## config.mk

```make
export PLATFORM = ihp-sg13g2
export DESIGN_NAME = display_scan
export DESIGN_NICKNAME = d
export VERILOG_FILES = /design/src/rtl/display_scan.sv
export SDC_FILE = /design/constraint.sdc
export NUM_CORES = 1
export LEC_CHECK = 0
export ABC_AREA = 1
export BUFFER_PORTS_ARGS = -buffer_cell sg13g2_buf_2
export CAP_MARGIN = 10
export CORE_MARGIN = 20
export CORE_UTILIZATION = 50
export DETAILED_ROUTE_END_ITERATION = 7
export PLACE_DENSITY = 0.73
export SLEW_MARGIN = 20
export SYNTH_ARGS = -nofsm -noshare
export SYNTH_HDL_FRONTEND = slang
export SYNTH_SLANG_ARGS = --single-unit
```

## constraint.sdc

```tcl
create_clock -name clk -period 2.1 [get_ports clk]
set_input_delay 0.315 -clock clk [delete_from_list [all_inputs] [get_ports clk]]
set_output_delay 0.315 -clock clk [all_outputs]
set_load 0.05 [all_outputs]
```

## src/rtl/display_scan.sv

```systemverilog
// display_scan: time-multiplexed scan controller for a common-anode,
// active-low seven-segment bank. A snapshot of the hex value is taken
// once per frame. Each digit slot begins with a dark guard interval and
// then drives one anode low. Every output is a flop that is loaded with
// the value implied by the next-cycle state.
module display_scan #(
  parameter int NDIGITS = 8,
  parameter int CLKDIV  = 100000,
  parameter int GUARD   = 16
) (
  input  logic                   clk,
  input  logic                   rst,
  input  logic [4*NDIGITS-1:0]   d,
  input  logic [NDIGITS-1:0]     dp,
  input  logic [NDIGITS-1:0]     blank,
  input  logic                   lzs,
  output logic [3:0]             digit,
  output logic [NDIGITS-1:0]     an_n,
  output logic                   dp_n
);

  localparam int CW = (CLKDIV  > 1) ? $clog2(CLKDIV)  : 1;
  localparam int IW = (NDIGITS > 1) ? $clog2(NDIGITS) : 1;
  localparam logic [CW-1:0] CNT_LAST = CW'(CLKDIV - 1);
  localparam logic [CW-1:0] GUARD_C  = CW'(GUARD);
  localparam logic [IW-1:0] IDX_LAST = IW'(NDIGITS - 1);

  logic [CW-1:0]          cnt_q, cnt_d;
  logic [IW-1:0]          idx_q, idx_d;
  logic [4*NDIGITS-1:0]   sd_q, sd_d;
  logic [NDIGITS-1:0]     sdp_q, sdp_d;
  logic [NDIGITS-1:0]     sblank_q, sblank_d;
  logic                   primed_q, primed_d;
  logic [3:0]             digit_q, digit_d;
  logic [NDIGITS-1:0]     an_n_q, an_n_d;
  logic                   dp_n_q, dp_n_d;

  logic                   wrap;
  logic                   load;
  logic [NDIGITS-1:0]     nz_above;
  logic                   seen_nz;
  logic                   suppress;
  logic                   dark;

  // Prescaler, digit index and snapshot next-state. The snapshot loads on
  // the first edge after reset and again whenever the index wraps to 0.
  always_comb begin
    wrap     = (cnt_q == CNT_LAST);
    cnt_d    = wrap ? '0 : cnt_q + 1'b1;
    idx_d    = idx_q;
    if (wrap) begin
      idx_d = (idx_q == IDX_LAST) ? '0 : idx_q + 1'b1;
    end
    load     = !primed_q || (wrap && (idx_q == IDX_LAST));
    sd_d     = load ? d     : sd_q;
    sdp_d    = load ? dp    : sdp_q;
    sblank_d = load ? blank : sblank_q;
    primed_d = 1'b1;
  end

  // nz_above[i] is set when any snapshot nibble at position i or higher is
  // nonzero; a digit with nothing nonzero at or above it is a leading zero.
  always_comb begin
    nz_above = '0;
    seen_nz  = 1'b0;
    for (int i = NDIGITS - 1; i >= 0; i--) begin
      seen_nz     = seen_nz | (sd_d[4*i +: 4] != 4'h0);
      nz_above[i] = seen_nz;
    end
  end

  // Output values for the next-cycle state, so the flops always agree with
  // cnt/idx/snapshot and the decoder input settles during the guard interval.
  always_comb begin
    digit_d  = sd_d[4*idx_d +: 4];
    suppress = lzs && (idx_d != '0) && !nz_above[idx_d];
    dark     = sblank_d[idx_d] || suppress;
    if ((cnt_d < GUARD_C) || dark || !primed_d) begin
      an_n_d = '1;
      dp_n_d = 1'b1;
    end else begin
      an_n_d = ~(NDIGITS'(1) << idx_d);
      dp_n_d = ~sdp_d[idx_d];
    end
  end

  // All state and output flops; reset forces the dark, unprimed state.
  always_ff @(posedge clk or posedge rst) begin
    if (rst) begin
      cnt_q    <= '0;
      idx_q    <= '0;
      sd_q     <= '0;
      sdp_q    <= '0;
      sblank_q <= '0;
      primed_q <= 1'b0;
      digit_q  <= 4'h0;
      an_n_q   <= '1;
      dp_n_q   <= 1'b1;
    end else begin
      cnt_q    <= cnt_d;
      idx_q    <= idx_d;
      sd_q     <= sd_d;
      sdp_q    <= sdp_d;
      sblank_q <= sblank_d;
      primed_q <= primed_d;
      digit_q  <= digit_d;
      an_n_q   <= an_n_d;
      dp_n_q   <= dp_n_d;
    end
  end

  assign digit = digit_q;
  assign an_n  = an_n_q;
  assign dp_n  = dp_n_q;

endmodule

```

## Yosys cells after proc, flatten, opt, wreduce, memory -nomap -nowiden

Index checks and enable logic that the tools add are counted.

- Bits in registers: 82
- Latch bits: 0
- Bits in writable memories: 0
- ROM bits: 0
- Input bits: 51
- Output and inout bits: 13
- Logic and storage cells: 57
- Memories: 0

- Add/subtract/negate cells: 2
- Multiply operators: 0
- Div/mod/pow operators: 0
- $lt $le $gt $ge: 2
- Equal/unequal tests: 2
- Shift operators: 2
- Muxes and demuxes: 14
- Bitwise operators: 9
- Reduce and logical (&&, ||, !) cells: 17

Operators with widths:

| kind | number |
|---|---|
| $mux 32 | 1 |
| $reduce_bool 4->1 | 8 |
| $shiftx 32x6->4 | 1 |
| $mux 8 | 3 |
| $add 17x1->17 const B | 1 |
| $eq 17x17->1 const B | 1 |
| $lt 17x5->1 const B | 1 |
| $mux 17 | 1 |
| $bmux 1 s3 | 3 |
| $not 8->8 | 1 |
| $shl 1x3->8 const A | 1 |
| $or 1x1->1 | 7 |
| $mux 3 | 2 |
| $lt 3x4->1 const B | 1 |
| $mux 1 | 4 |
| $add 3x1->3 const B | 1 |
| $eq 3x3->1 const B | 1 |
| $logic_and 1x1->1 | 3 |
| $logic_or 1x1->1 | 3 |
| $reduce_bool 3->1 | 1 |
| $logic_not 1->1 | 2 |
| $not 1->1 | 1 |

## Logic depth before layout (Yosys ltp)

Gate-level depths: netlist of run 1.

- Depth in word-level cells: 19
- Mapped depth: 20
- Mapped depth without buffers: 18

## Worst setup path after synthesis of run 1

Ideal clock, no wire load.

- Kind: register -> register
- Start: register cnt_q[0]
- End: register an_n_q[0] (netlist: an_n[0])
- Setup time: 0.126 ns
- Arrival: 1.759 ns
- Setup slack: 0.215 ns
- Stages on the path, launching flop included: 18
- Buffers on the path: 3
- Path through: dfrbpq_1 > nand2_2 > nor3_2 > nand2_1 > nor3_2 > nand3_1 > buf_1 > nand2_2 > buf_4 > buf_4 > mux2_1 > nand2_1 > nand2_1 > nor2b_1 > a21oi_1 > a21oi_2 > nand3_1 > nor2_1

- Elaborated cells on any way between the ends: 37

RTL lines:

| element | line | RTL |
|---|---|---|
| from (decl) | 28 | `logic [CW-1:0] cnt_q, cnt_d;` |
| from (signal assigned) | 100 | `cnt_q <= cnt_d;` |
| $eq 17x17->1 | 48 | `wrap = (cnt_q == CNT_LAST);` |
| $logic_and 1x1->1 | 54 | `load = !primed_q \|\| (wrap && (idx_q == IDX_LAST));` |
| $logic_or 1x1->1 | 54 |  |
| $mux 8 | 57 | `sblank_d = load ? blank : sblank_q;` |
| net sblank_d[1] | 32 | `logic [NDIGITS-1:0] sblank_q, sblank_d;` |
| $bmux 1 s3 | 77 | `dark = sblank_d[idx_d] \|\| suppress;` |
| $mux 1 (implied by the code) | 77 |  |
| $logic_or 1x1->1 | 77 |  |
| $logic_or 1x1->1 | 78 | `if ((cnt_d < GUARD_C) \|\| dark \|\| !primed_d) begin` |
| $mux 8 | 78 |  |
| to (signal assigned) | 107 | `an_n_q <= an_n_d;` |
| to (decl) | 35 | `logic [NDIGITS-1:0] an_n_q, an_n_d;` |

The timed path passes the listed nets, and every way through them passes these cells. The select of a mux whose other input is x is not followed.

## Final worst setup path of run 1

- Start: register cnt_q[0]
- End: register dp_n_q (netlist: dp_n)

- Cells in the longest elaborated chain, start to end: 19
- Elaborated cells on any way between the ends: 39

RTL lines:

| element | line | RTL |
|---|---|---|
| $eq 17x17->1 | 48 |  |
| $logic_and 1x1->1 | 54 |  |
| $logic_or 1x1->1 | 54 |  |
| $mux 32 | 55 | `sd_d = load ? d : sd_q;` |
| $reduce_bool 4->1 | 67 | `seen_nz = seen_nz \| (sd_d[4*i +: 4] != 4'h0);` |
| $or 1x1->1 (7 in series) | 67 |  |
| $bmux 1 s3 | 76 | `suppress = lzs && (idx_d != '0) && !nz_above[idx_d];` |
| $mux 1 (implied by the code) | 76 |  |
| $logic_not 1->1 | 76 |  |
| $logic_and 1x1->1 | 76 |  |
| $logic_or 1x1->1 | 77 |  |
| $logic_or 1x1->1 | 78 |  |
| $mux 1 (*) | 78 |  |
| to (signal assigned) | 108 | `dp_n_q <= dp_n_d;` |
| to (decl) | 36 | `logic dp_n_q, dp_n_d;` |

Every way passes the cells marked *; elsewhere a longest branch is shown, timed or not. The select of a mux whose other input is x is not followed.

==> results of run 1 <==
final cells by class:
| type | count | area, um2 |
|---|---|---|
| Clock inverter | 14 | 76.20 |
| Timing Repair Buffer | 143 | 1383 |
| Inverter | 85 | 468.1 |
| Sequential cell | 82 | 4019 |
| Fill cell | 724 | 5006 |
| Tie cell | 1 | 7.258 |
| Clock buffer | 17 | 391.9 |
| Multi-Input combinational cell | 292 | 2823 |
worst max-delay path by stage:
| stage | from | endpoint | slack [ns] | cells after the start |
|---|---|---|---|---|
| 2_1_floorplan | rst | an_n[0] | 0.16 | 1 |
| 3_3_place_gp | cnt_q[0] | an_n[4] | 0.08 | 18 |
| 3_5_place_dp | cnt_q[0] | an_n[4] | -0.04 | 18 |
| 4_1_cts | cnt_q[0] | an_n[4] | 0.0005 | 20 |
| 5_1_grt | cnt_q[1] | an_n[3] | -0.1 | 16 |
| 6_report | cnt_q[0] | dp_n | 0.07 | 17 |
critical path, cell delays in order (launching register included):
cell and delay, ns:
dfrbpq_2 0.20, nand2_2 0.09, nor3_2 0.16, nand3_1 0.18, nor2_2 0.09, nand2_2 0.08, nor2_2 0.08, nand3_1 0.12
inv_2 0.05, nand4_1 0.09, buf_4 0.11, nor3_2 0.09, or2_1 0.10, nand3_1 0.10, nand2_2 0.08, buf_4 0.10
nand4_1 0.12, nand2_1 0.06
per-stage QoR:
step	setup TNS [ns]	area [um2]	setup WS [ns]	utilization [%]	power, mW
after floorplan	0	7348	0.1558	-	2.363
final	0	9168	0.06747	64.68	3.490
after CTS	0	8754	0.0005009	61.76	3.474
after detailed placement	-0.1700	8263	-0.04419	58.29	2.459
after global routing	-0.7603	9168	-0.09620	64.68	3.596
after global placement	0	8263	0.07781	58.29	2.452
cells by family (layout without fill, tap and decap cells):
| kind of cell | Yosys count | count (layout) | share of synthesized area [%] |
|---|---|---|---|
| simple gates | 228 | 228 | 26.25 |
| buf+inv | 101 | 259 | 8.815 |
| flops | 82 | 82 | 54.67 |
| compound gates | 48 | 48 | 6.564 |
| mux | 9 | 9 | 2.222 |
| xor+xnor | 7 | 7 | 1.383 |
| other cells | 1 | 1 | 0.09877 |
flip-flops by register name, summed over array words and instances (netlist names):
register and flops:
an_n 8, dp_n 1, sblank_q 8, idx_q 3, cnt_q 17, sdp_q 8, sd_q 32, primed_q 1
digit 4
layout by cell type (no fill, tap or decap), drive strengths merged:
| cell | netlist | final |
|---|---|---|
| dfrbpq | 82 | 82 |
| nor2b | 4 | 4 |
| inv | 85 | 99 |
| nand4 | 3 | 3 |
| nand2b | 30 | 30 |
| buf | 16 | 160 |
| nor3 | 10 | 10 |
| and2 | 4 | 4 |
| nor2 | 48 | 48 |
| xor2 | 1 | 1 |
| a21oi | 9 | 9 |
| xnor2 | 6 | 6 |
| o21ai | 26 | 26 |
| or2 | 2 | 2 |
| nand2 | 89 | 89 |
| mux2 | 9 | 9 |
| nand3b | 14 | 14 |
| nand3 | 24 | 24 |
| tiehi | 1 | 1 |
| a22oi | 8 | 8 |
| a221oi | 5 | 5 |
timing repair:
item,in CTS,in global routing
setup buffers,2,15
pin swaps,3,23
resized for setup,1,66
endpoints found under the hold margin,0,0
endpoints found under the setup margin,8,9
power by group:
group	switching, mW	total, mW	internal [mW]
clock network	0.427	1.02	0.595
logic	0.154	0.277	0.123
registers	0.0167	2.19	2.17
routing by layer:
metal,global-route usage (%),share of wire (%),up-vias
Metal1,-,-,1853
Metal2,18.97,52,1583
Metal3,12.71,46,68
Metal4,0,2.4,0
Metal5,0,0,-
==> metrics.md, run 1 <==
| Metric | Value |
|---|---|
| Critical path launch point type | `register` |
| Final Hold Viols | `0` |
| Top post-synthesis cells by count | `inv_1, nand2_1, dfrbpq_1` |
| Worst path arrival time | `~2.3 ns` |
| Core area | `approximately 14000 um2` |
| Synth top area cells | `dfrbpq_1, nand2_1, inv_1` |
| Synth top area share | `between 50 and 60%` |
| All-Layer GR Usage | `7.741%` |
| Total number of yosys warnings | `1` |
| Cts bufs inserted | `17` |
| Die ar. | `approximately 26000 um2` |
| Vias/cell | `about 5.5` |
| Detailed Route WL | `about 15000 um` |
| H-Tree Depth | `4` |
| Clk slew on worst S/H paths | `roughly 0.04 ns` |
| Layout cell share with drive strength beyond 1 | `24.92%` |
| Worst R2R Setup Slack | `about 0.067 ns` |
| Routed wire length per instance | `between 20 and 25 um` |
| Die width | `161.2 um` |
| Wire length on Metal2 | `around 7700 um` |
| Root Buffer | `buf_4` |
| Initial Utilization | `51.84%` |
| Starting DRT DRC Count | `188` |
| Worst-path maximum fanout | `4` |
| Tap cell count | `0` |
| Number of setup violations in the final report | `0` |
| Max-Slew Margin vs Limit | `~88%` |
| Initial antenna violation count | `0` |
| Pin count of the biggest net entering global routing | `17` |
| Drt pass-1 iters | `4` |
| PortBufs | `63` |
| WL Metal4 | `approximately 350 um` |
| Tmin final | `slightly above 2 ns` |
| Mapped cell area | `between 7000 and 8000 um2` |
| Maxcap violations | `0` |
| CTS tree | `done` |
| Dpl cells | `around 590` |
| Nets | `673` |
| Max Clock Freq | `approximately 0.49 GHz` |
| CTS Sinks | `between 80 and 90` |
| Leakage power | `around 370 nW` |
| Hold buffers post-CTS | `0` |
| R2R Path Start | `cnt_q[0]` |
| ANT cells | `0` |
| First-pass GRT wire length | `22740 um` |
| Netlist cell types | `30` |
| R2r worst-path depth | `17` |
| Detail Route Antenna Nets | `0` |
| Worst Setup End Kind | `register` |
| Setup Skew | `slightly below 0.007 ns` |
| Vias in the first global route | `roughly 3600` |
| Power per cell area | `380.6 nW/um2` |
| DR WL Metal3 | `6728 um` |
| FF-to-FF End | `dp_n` |
| Non-Filler Instances | `approximately 630` |
| Crit path kind | `register to register` |
| Seq/Total Area, Yosys | `between 50 and 60%` |
| Predominant post-synthesis flop cell | `dfrbpq_1` |
| Worst-skew pair later-pin latency | `around 0.34 ns` |
| Worst endpoint required time | `about 2.3 ns` |
| Gr ovfl total | `0` |
| Dpl hpwl | `11290 um` |
| Final period util | `96.79%` |
| Mapped Cells | `around 480` |
| Die height | `161.2 um` |
| Synthesis-stage register bit count | `~80` |
| IO Pins | `64` |
| Failing checks | `max-fanout violations` |
| Residual DRC count | `0` |
| Synth area leader | `dfrbpq_1` |
| GPL Wtd Cong | `approximately 0.53` |
| Outcome | `complete, but fails checks` |
| Via count | `between 3000 and 4000` |
| Hold path start | `blank[6]` |
| Slew @ Worst Pin | `0.3062 ns` |
| Slew Viols, Final | `0` |
| Peak supply drop | `around 5.7 mV` |
| Endpoint, Worst Hold | `sblank_q[6]` |
| Syn nets | `527` |
| Hold Path Class | `primary input to register` |
| Std cell rows | `31` |
| Unrepaired setup endpoints after global routing | `yes` |
| Hold path depth | `3` |
| Pins over their fanout limit | `1` |
| Clock Path Buffers | `2` |
| Syn avg cell area | `~15 um2` |
| P&R area growth vs syn | `24.77%` |
| Hold WS | `between 0.15 and 0.2 ns` |
Note: power is estimated with default switching activity, not from simulation.
==> run 2, diff against run 1 <==
--- a/config.mk
+++ b/config.mk
@@ -9,9 +9,8 @@
 export BUFFER_PORTS_ARGS = -buffer_cell sg13g2_buf_2
 export CAP_MARGIN = 10
 export CORE_MARGIN = 20
-export CORE_UTILIZATION = 50
+export CORE_UTILIZATION = 35
 export DETAILED_ROUTE_END_ITERATION = 7
-export PLACE_DENSITY = 0.73
 export SLEW_MARGIN = 20
 export SYNTH_ARGS = -nofsm -noshare
 export SYNTH_HDL_FRONTEND = slang
==> constraint.sdc (replaced) <==
create_clock -name clk -period 1.9 [get_ports clk]
set_input_delay 0.285 -clock clk [delete_from_list [all_inputs] [get_ports clk]]
set_output_delay 0.285 -clock clk [all_outputs]
set_load 0.05 [all_outputs]
==> metrics.md, run 2 (synthesis gave the netlist of run 1 again) <==
| Metric | Value |
|---|---|
| Pins over their fanout limit | `1 (unchanged)` |
| CTS tree | `done` |
| Detailed Route WL | `16060 um (+9.0%)` |
| Worst path arrival time | `2.16 ns (-0.09 ns)` |
| Wire length on Metal2 | `8791 um (+15%)` |
| Most frequent cells in the layout | `buf_1, inv_1, buf_2, dfrbpq_1, nand2_1` |
| PortBufs | `63 (unchanged)` |
| Hold WS | `0.1845 ns (+0.007195 ns)` |
| Final design instance area without fill | `9867 um2 (+7.6%)` |
| Tap cell count | `0 (unchanged)` |
| Setup Skew | `0.008125 ns (+0.001256 ns)` |
| Dpl cells | `628 (+7.0%)` |
| Worst endpoint required time | `2.07 ns (-0.25 ns)` |
| Pre-CTS setup slack | `-0.1071 ns (-0.06290 ns)` |
| Crit path kind | `register to register` |
| Commonest non-fill, non-tap cell in the layout | `buf_1` |
| Hold path depth | `3 (unchanged)` |
| Biggest registers after layout | `sd_q (32), cnt_q (17)` |
| Clock Path Buffers | `2 (unchanged)` |
| Core Util, Final | `48.83% (-16 points)` |
| Vias/cell | `5.352 (-3.2%)` |
| WL Metal4 | `278 um (-21%)` |
| R2R Path Start | `cnt_q[2]` |
| Nets | `727 (+8.0%)` |
| Final period util | `105.0% (+8.2 points)` |
| Initial Utilization | `36.37% (-15 points)` |
| Vias in the first global route | `3931 (+8.3%)` |
| R2r worst-path depth | `19 (+2)` |
| Number of setup violations in the final report | `10 (+10)` |
| Worst Setup End Kind | `register` |
| Worst-skew pair later-pin latency | `0.30 ns (-0.04 ns)` |
| Core area | `20210 um2 (+43%)` |
| Non-Filler Instances | `688 (+8.5%)` |
| Maxcap violations | `0 (unchanged)` |
| Dpl hpwl | `12290 um (+8.9%)` |
| Slew @ Worst Pin | `0.2427 ns (-0.06356 ns)` |
| Tmin final | `1.995 ns (-0.03768 ns)` |
| Post-route setup TNS | `-0.5980 ns (-0.5980 ns)` |
| Clk slew on worst S/H paths | `0.03 ns (about the same)` |
| Pwr Total | `4.618 mW (+32%)` |
| Initial antenna violation count | `0 (unchanged)` |
| CTS Sinks | `82 (unchanged)` |
| Max-Slew Margin vs Limit | `90.32% (+2.5 points)` |
| Hold path start | `blank[6]` |
| Root Buffer | `buf_8` |
| Starting DRT DRC Count | `154 (-18%)` |
| Power per cell area | `468.1 nW/um2 (+23%)` |
| Placed cell area | `8571 um2 (+3.7%)` |
| Residual DRC count | `0 (unchanged)` |
| Critical path launch point type | `register` |
| GPL Wtd Cong | `0.5222 (-0.63%)` |
| Via count | `3682 (+5.1%)` |
| Worst-path maximum fanout | `3 (-1)` |
| DR WL Metal3 | `6993 um (+3.9%)` |
| H-Tree Depth | `4 (unchanged)` |
| Die height | `184.9 um (+15%)` |
| Std cell rows | `37 (+19%)` |
| Cts bufs inserted | `17 (unchanged)` |
| Max Clock Freq | `0.5013 GHz (+1.9%)` |
| First-pass GRT wire length | `25040 um (+10%)` |
| Final Worst Setup Slack | `-0.09485 ns (-0.1623 ns)` |
| Endpoint, Worst Hold | `sblank_q[6]` |
| Hold buffers post-CTS | `0 (unchanged)` |
| Final Hold Viols | `0 (unchanged)` |
| All-Layer GR Usage | `6.588% (-1.2 points)` |
| P&R area growth vs syn | `34.27%` |
| Drt pass-1 iters | `4 (unchanged)` |
| Routed wire length per instance | `23.35 um (+0.41%)` |
| Max reg flops | `32 (unchanged)` |
| Outcome | `complete, but fails checks` |
| Layout cell share with drive strength beyond 1 | `22.53% (-2.4 points)` |
| Peak supply drop | `12.12 mV (+110%)` |
| Largest register by flop count | `sd_q` |
| Gr ovfl total | `0 (unchanged)` |
| Unrepaired setup endpoints after global routing | `yes` |
| Pin count of the biggest net entering global routing | `17 (unchanged)` |
| ANT cells | `0 (unchanged)` |
| Leakage power | `710.2 nW (+93%)` |
| IO Pins | `64 (unchanged)` |
| FF-to-FF End | `dp_n` |
| Die ar. | `34190 um2 (+32%)` |
| Detail Route Antenna Nets | `0 (unchanged)` |
| Die width | `184.9 um (+15%)` |
| Worst R2R Setup Slack | `-0.09 ns (-0.16 ns)` |
| Slew Viols, Final | `0 (unchanged)` |
| Failing checks | `max-fanout violations, negative setup slack` |
| Hold Path Class | `primary input to register` |
run 2: changes by cell type in the layout (fill, tap and decap cells not counted), moves of 4 or more:
cell	previous run	this run
buf_1	58	107
buf_16	1	17
buf_2	69	80
buf_4	8	1
buf_8	24	9
inv_1	96	92
inv_2	3	7
nand2_1	55	70
nand2_2	34	19
run 2: area by class of cell:
cell class,count,area (um2)
Clock buffer,17,749.3
Clock inverter,14,76.20
Fill cell,1186,10340
Inverter,85,475.4
Multi-Input combinational cell,292,2785
Sequential cell,82,4023
Tie cell,1,7.258
Timing Repair Buffer,197,1751
run 2: worst max-delay path by stage:
stage	start	endpoint	slack, ns
finish	cnt_q[2]	dp_n	-0.09
global route	cnt_q[0]	an_n[0]	-0.27
CTS	cnt_q[0]	an_n[0]	-0.05
detailed placement	cnt_q[1]	an_n[0]	-0.11
global placement	cnt_q[2]	an_n[6]	-0.02
floorplan	cnt_q[0]	an_n[0]	0.02
run 2: per-layer routing:
| metal | global-route usage [%] | share of wire, % | up-vias |
|---|---|---|---|
| Metal5 | 0 | 0 | - |
| Metal4 | 0 | 1.7 | 0 |
| Metal3 | 10.24 | 44 | 46 |
| Metal2 | 16.87 | 55 | 1667 |
| Metal1 | - | - | 1969 |
run 2: timing repair:
item                                    in CTS  in global routing
resized for setup                           21                 38
setup buffers                               22                 15
endpoints found under the setup margin       9                 14
pin swaps                                   21                 32
run 2: report_power, final:
part | total [mW] | internal, mW | switching, mW
sequential | 2.43 | 2.41 | 0.0191
clock | 1.87 | 1.28 | 0.587
combinational | 0.322 | 0.148 | 0.174
total | 4.62 | 3.84 | 0.780
run 2: critical path: stages, from the launching register on:
cell      delay (ns)
dfrbpq_2        0.19
inv_2           0.03
nor3_2          0.14
buf_1           0.11
nand3_1         0.13
nor2_2          0.10
nand2_2         0.06
nor2_2          0.07
nand3_1         0.12
inv_2           0.06
nand4_1         0.09
buf_2           0.11
buf_1           0.08
xnor2_1         0.09
nand3_1         0.11
nor2_2          0.08
nand2_2         0.07
buf_1           0.08
nand4_1         0.04
nand2_1         0.10
==> run 3, diff against run 2 <==
--- a/config.mk
+++ b/config.mk
@@ -15,3 +15,4 @@
 export SYNTH_ARGS = -nofsm -noshare
 export SYNTH_HDL_FRONTEND = slang
 export SYNTH_SLANG_ARGS = --single-unit
+export TNS_END_PERCENT = 20
==> constraint.sdc (replaced) <==
create_clock -name clk -period 1.9 [get_ports clk]
set_input_delay 0.38 -clock clk [delete_from_list [all_inputs] [get_ports clk]]
set_output_delay 0.38 -clock clk [all_outputs]
set_load 0.05 [all_outputs]
==> metrics.md, run 3 (synthesis gave the netlist of run 1 again) <==
| Metric | Value |
|---|---|
| CTS Sinks | `82 (unchanged)` |
| Most frequent cells in the layout | `buf_1, inv_1, buf_2, dfrbpq_1, nand2_1` |
| Comb pwr share | `6.9% (about the same)` |
| Sw power | `0.7552 mW (-3.2%)` |
| Failing checks | `max-fanout violations, negative setup slack` |
| P&R area growth vs syn | `35.31%` |
| First-pass GRT wire length | `24860 um (-0.72%)` |
| Drt pass-1 iters | `5 (+1)` |
| Worst endpoint required time | `2.08 ns (about the same)` |
| Crit path kind | `register to register` |
| Critical path launch point type | `register` |
| Die ar. | `34190 um2 (unchanged)` |
| Core area | `20210 um2 (unchanged)` |
| Residual DRC count | `0 (unchanged)` |
| Std cell rows | `37 (unchanged)` |
| Detailed Route WL | `15700 um (-2.3%)` |
| Slew Viols, Final | `0 (unchanged)` |
| DR WL Metal3 | `6836 um (-2.2%)` |
| Vias/cell | `5.292 (-1.1%)` |
| Final period util | `104.9% (about the same)` |
| GPL Wtd Cong | `0.5214 (-0.15%)` |
| ANT cells | `0 (unchanged)` |
| IO Pins | `64 (unchanged)` |
| Peak supply drop | `6.456 mV (-47%)` |
| Routed wire length per instance | `22.46 um (-3.8%)` |
| Final Hold Viols | `0 (unchanged)` |
| Pwr Total | `4.591 mW (-0.59%)` |
| Tap cell count | `0 (unchanged)` |
| Slew @ Worst Pin | `0.2622 ns (+0.01952 ns)` |
| Max reg flops | `32 (unchanged)` |
| Max Clock Freq | `0.5017 GHz (about the same)` |
| Nets | `738 (+1.5%)` |
| Pre-CTS setup slack | `-0.1413 ns (-0.03421 ns)` |
| Internal power | `3.835 mW (about the same)` |
| Die height | `184.9 um (unchanged)` |
| Wire length on Metal2 | `8406 um (-4.4%)` |
| Hold Path Class | `register to register` |
| Cts bufs inserted | `17 (unchanged)` |
| Setup Skew | `0.003382 ns (-0.004744 ns)` |
| Largest register by flop count | `sd_q` |
| Number of setup violations in the final report | `9 (-1)` |
| Outcome | `complete, but fails checks` |
| Vias in the first global route | `3971 (+1.0%)` |
| CTS tree | `done` |
| Worst path arrival time | `2.17 ns (about the same)` |
| Root Buffer | `buf_8` |
| Commonest non-fill, non-tap cell in the layout | `buf_1` |
| Clock power frac | `40.2% (-0.3 points)` |
| Reg power frac | `52.8% (+0.3 points)` |
| Fillers | `1219 (+2.8%)` |
| Hold buffers post-CTS | `0 (unchanged)` |
| Max-Slew Margin vs Limit | `89.54% (-0.78 points)` |
| PortBufs | `63 (unchanged)` |
| Gr ovfl total | `0 (unchanged)` |
| Pin count of the biggest net entering global routing | `17 (unchanged)` |
| Unrepaired setup endpoints after global routing | `yes` |
| Via count | `3699 (+0.46%)` |
| Worst-path maximum fanout | `8 (+5)` |
| Tmin final | `1.993 ns (-0.001680 ns)` |
| Layout cell share with drive strength beyond 1 | `22.60% (+0.075 points)` |
| Sw frac | `16.45% (-0.44 points)` |
| Power per cell area | `461.7 nW/um2 (-1.4%)` |
| Biggest registers after layout | `sd_q (32), cnt_q (17)` |
| All-Layer GR Usage | `6.492% (-0.096 points)` |
| Initial Utilization | `36.37% (unchanged)` |
| Pins over their fanout limit | `1 (unchanged)` |
| Die width | `184.9 um (unchanged)` |
| Detail Route Antenna Nets | `0 (unchanged)` |
| Initial antenna violation count | `0 (unchanged)` |
| Clk slew on worst S/H paths | `0.03 ns (about the same)` |
| Final Worst Setup Slack | `-0.09317 ns (+0.001680 ns)` |
| Clock Path Buffers | `2 (unchanged)` |
| Worst Setup End Kind | `register` |
| WL Metal4 | `457 um (+64%)` |
| H-Tree Depth | `4 (unchanged)` |
| Leakage power | `699.4 nW (-1.5%)` |
| Dpl hpwl | `11920 um (-3.0%)` |
| Starting DRT DRC Count | `135 (-12%)` |
| Maxcap violations | `0 (unchanged)` |
| Worst-skew pair later-pin latency | `0.29 ns (about the same)` |
==> run 3: cell types whose count changed in the layout (fill, tap and decap cells not counted), sizes merged <==
cell  before  now
buf      214  225
==> run 3: timing repair <==
item | in CTS | in global routing
endpoints found under the setup margin | 12 | 16
setup buffers | 34 | 11
pin swaps | 12 | 21
resized for setup | 18 | 32
hold endpoints to repair | 0 | 0
==> run 3: final timing paths <==
check | start | to | slack [ns] | cells after the start
max | cnt_q[2] | an_n[1] | -0.09 | 18
min | cnt_q[1] | cnt_q[1] | 0.28 | 1
max reg2reg | cnt_q[2] | an_n[1] | -0.09 | 18
min reg2reg | cnt_q[1] | cnt_q[1] | 0.28 | 1
max in group asynchronous | rst | cnt_q[15] | 0.97 | 4
min in group asynchronous | rst | cnt_q[14] | 0.34 | 2
==> run 3: power by group through the flow <==
stage / combinational (mW) / sequential [mW] / clock [mW]
2_1_floorplan: 0.158 / 2.45 / 0
3_3_place_gp: 0.295 / 2.44 / 0
3_5_place_dp: 0.299 / 2.44 / 0
4_1_cts: 0.311 / 2.42 / 1.88
5_1_grt: 0.354 / 2.43 / 1.95
6_report: 0.318 / 2.43 / 1.85
==> run 3: final cells by class <==
type	instances	area, um2	share of cell area [%]
clock buffer	17	749.3	7.536
clock inverter	14	76.20	0.7664
inverter	85	473.6	4.763
multi-input combinational	292	2774	27.90
sequential	82	4026	40.49
tie	1	7.258	0.07299
timing repair buffer	208	1836	18.47
==> run 3: metrics by stage <==
stage	utilization, %	hold WS [ns]	cell area (um2)	std cells	TNS, ns
detailed placement	42.70	0.2737	8629	631	-1.179
global placement	42.70	0.2703	8629	631	-0.02150
CTS	48.48	0.2760	9796	696	-0.7664
floorplan	-	0.2580	7350	476	0
finish	49.21	0.2769	9943	699	-0.7202
global route	49.21	0.2797	9943	699	-2.710
==> run 3: worst max-delay path, stage by stage (launching register included) <==
cell	delay, ns
dfrbpq_2	0.19
inv_2	0.05
nor3_2	0.14
nand2_2	0.09
nor3_2	0.13
nand3_1	0.16
nand2_2	0.12
buf_8	0.12
buf_8	0.08
nand2b_1	0.08
o21ai_1	0.07
nand3_1	0.13
nor2_2	0.08
nand2_2	0.06
nor2_2	0.08
a21oi_2	0.10
nand3_1	0.07
buf_4	0.11
nor2_1	0.03
==> run 3: per-layer routing <==
layer,part of all wire (%),global-route usage (%),vias to the layer above
Metal1,-,-,1988
Metal2,54,16.09,1646
Metal3,44,10.36,63
Metal4,2.9,0.1860,2
Metal5,0,0,-
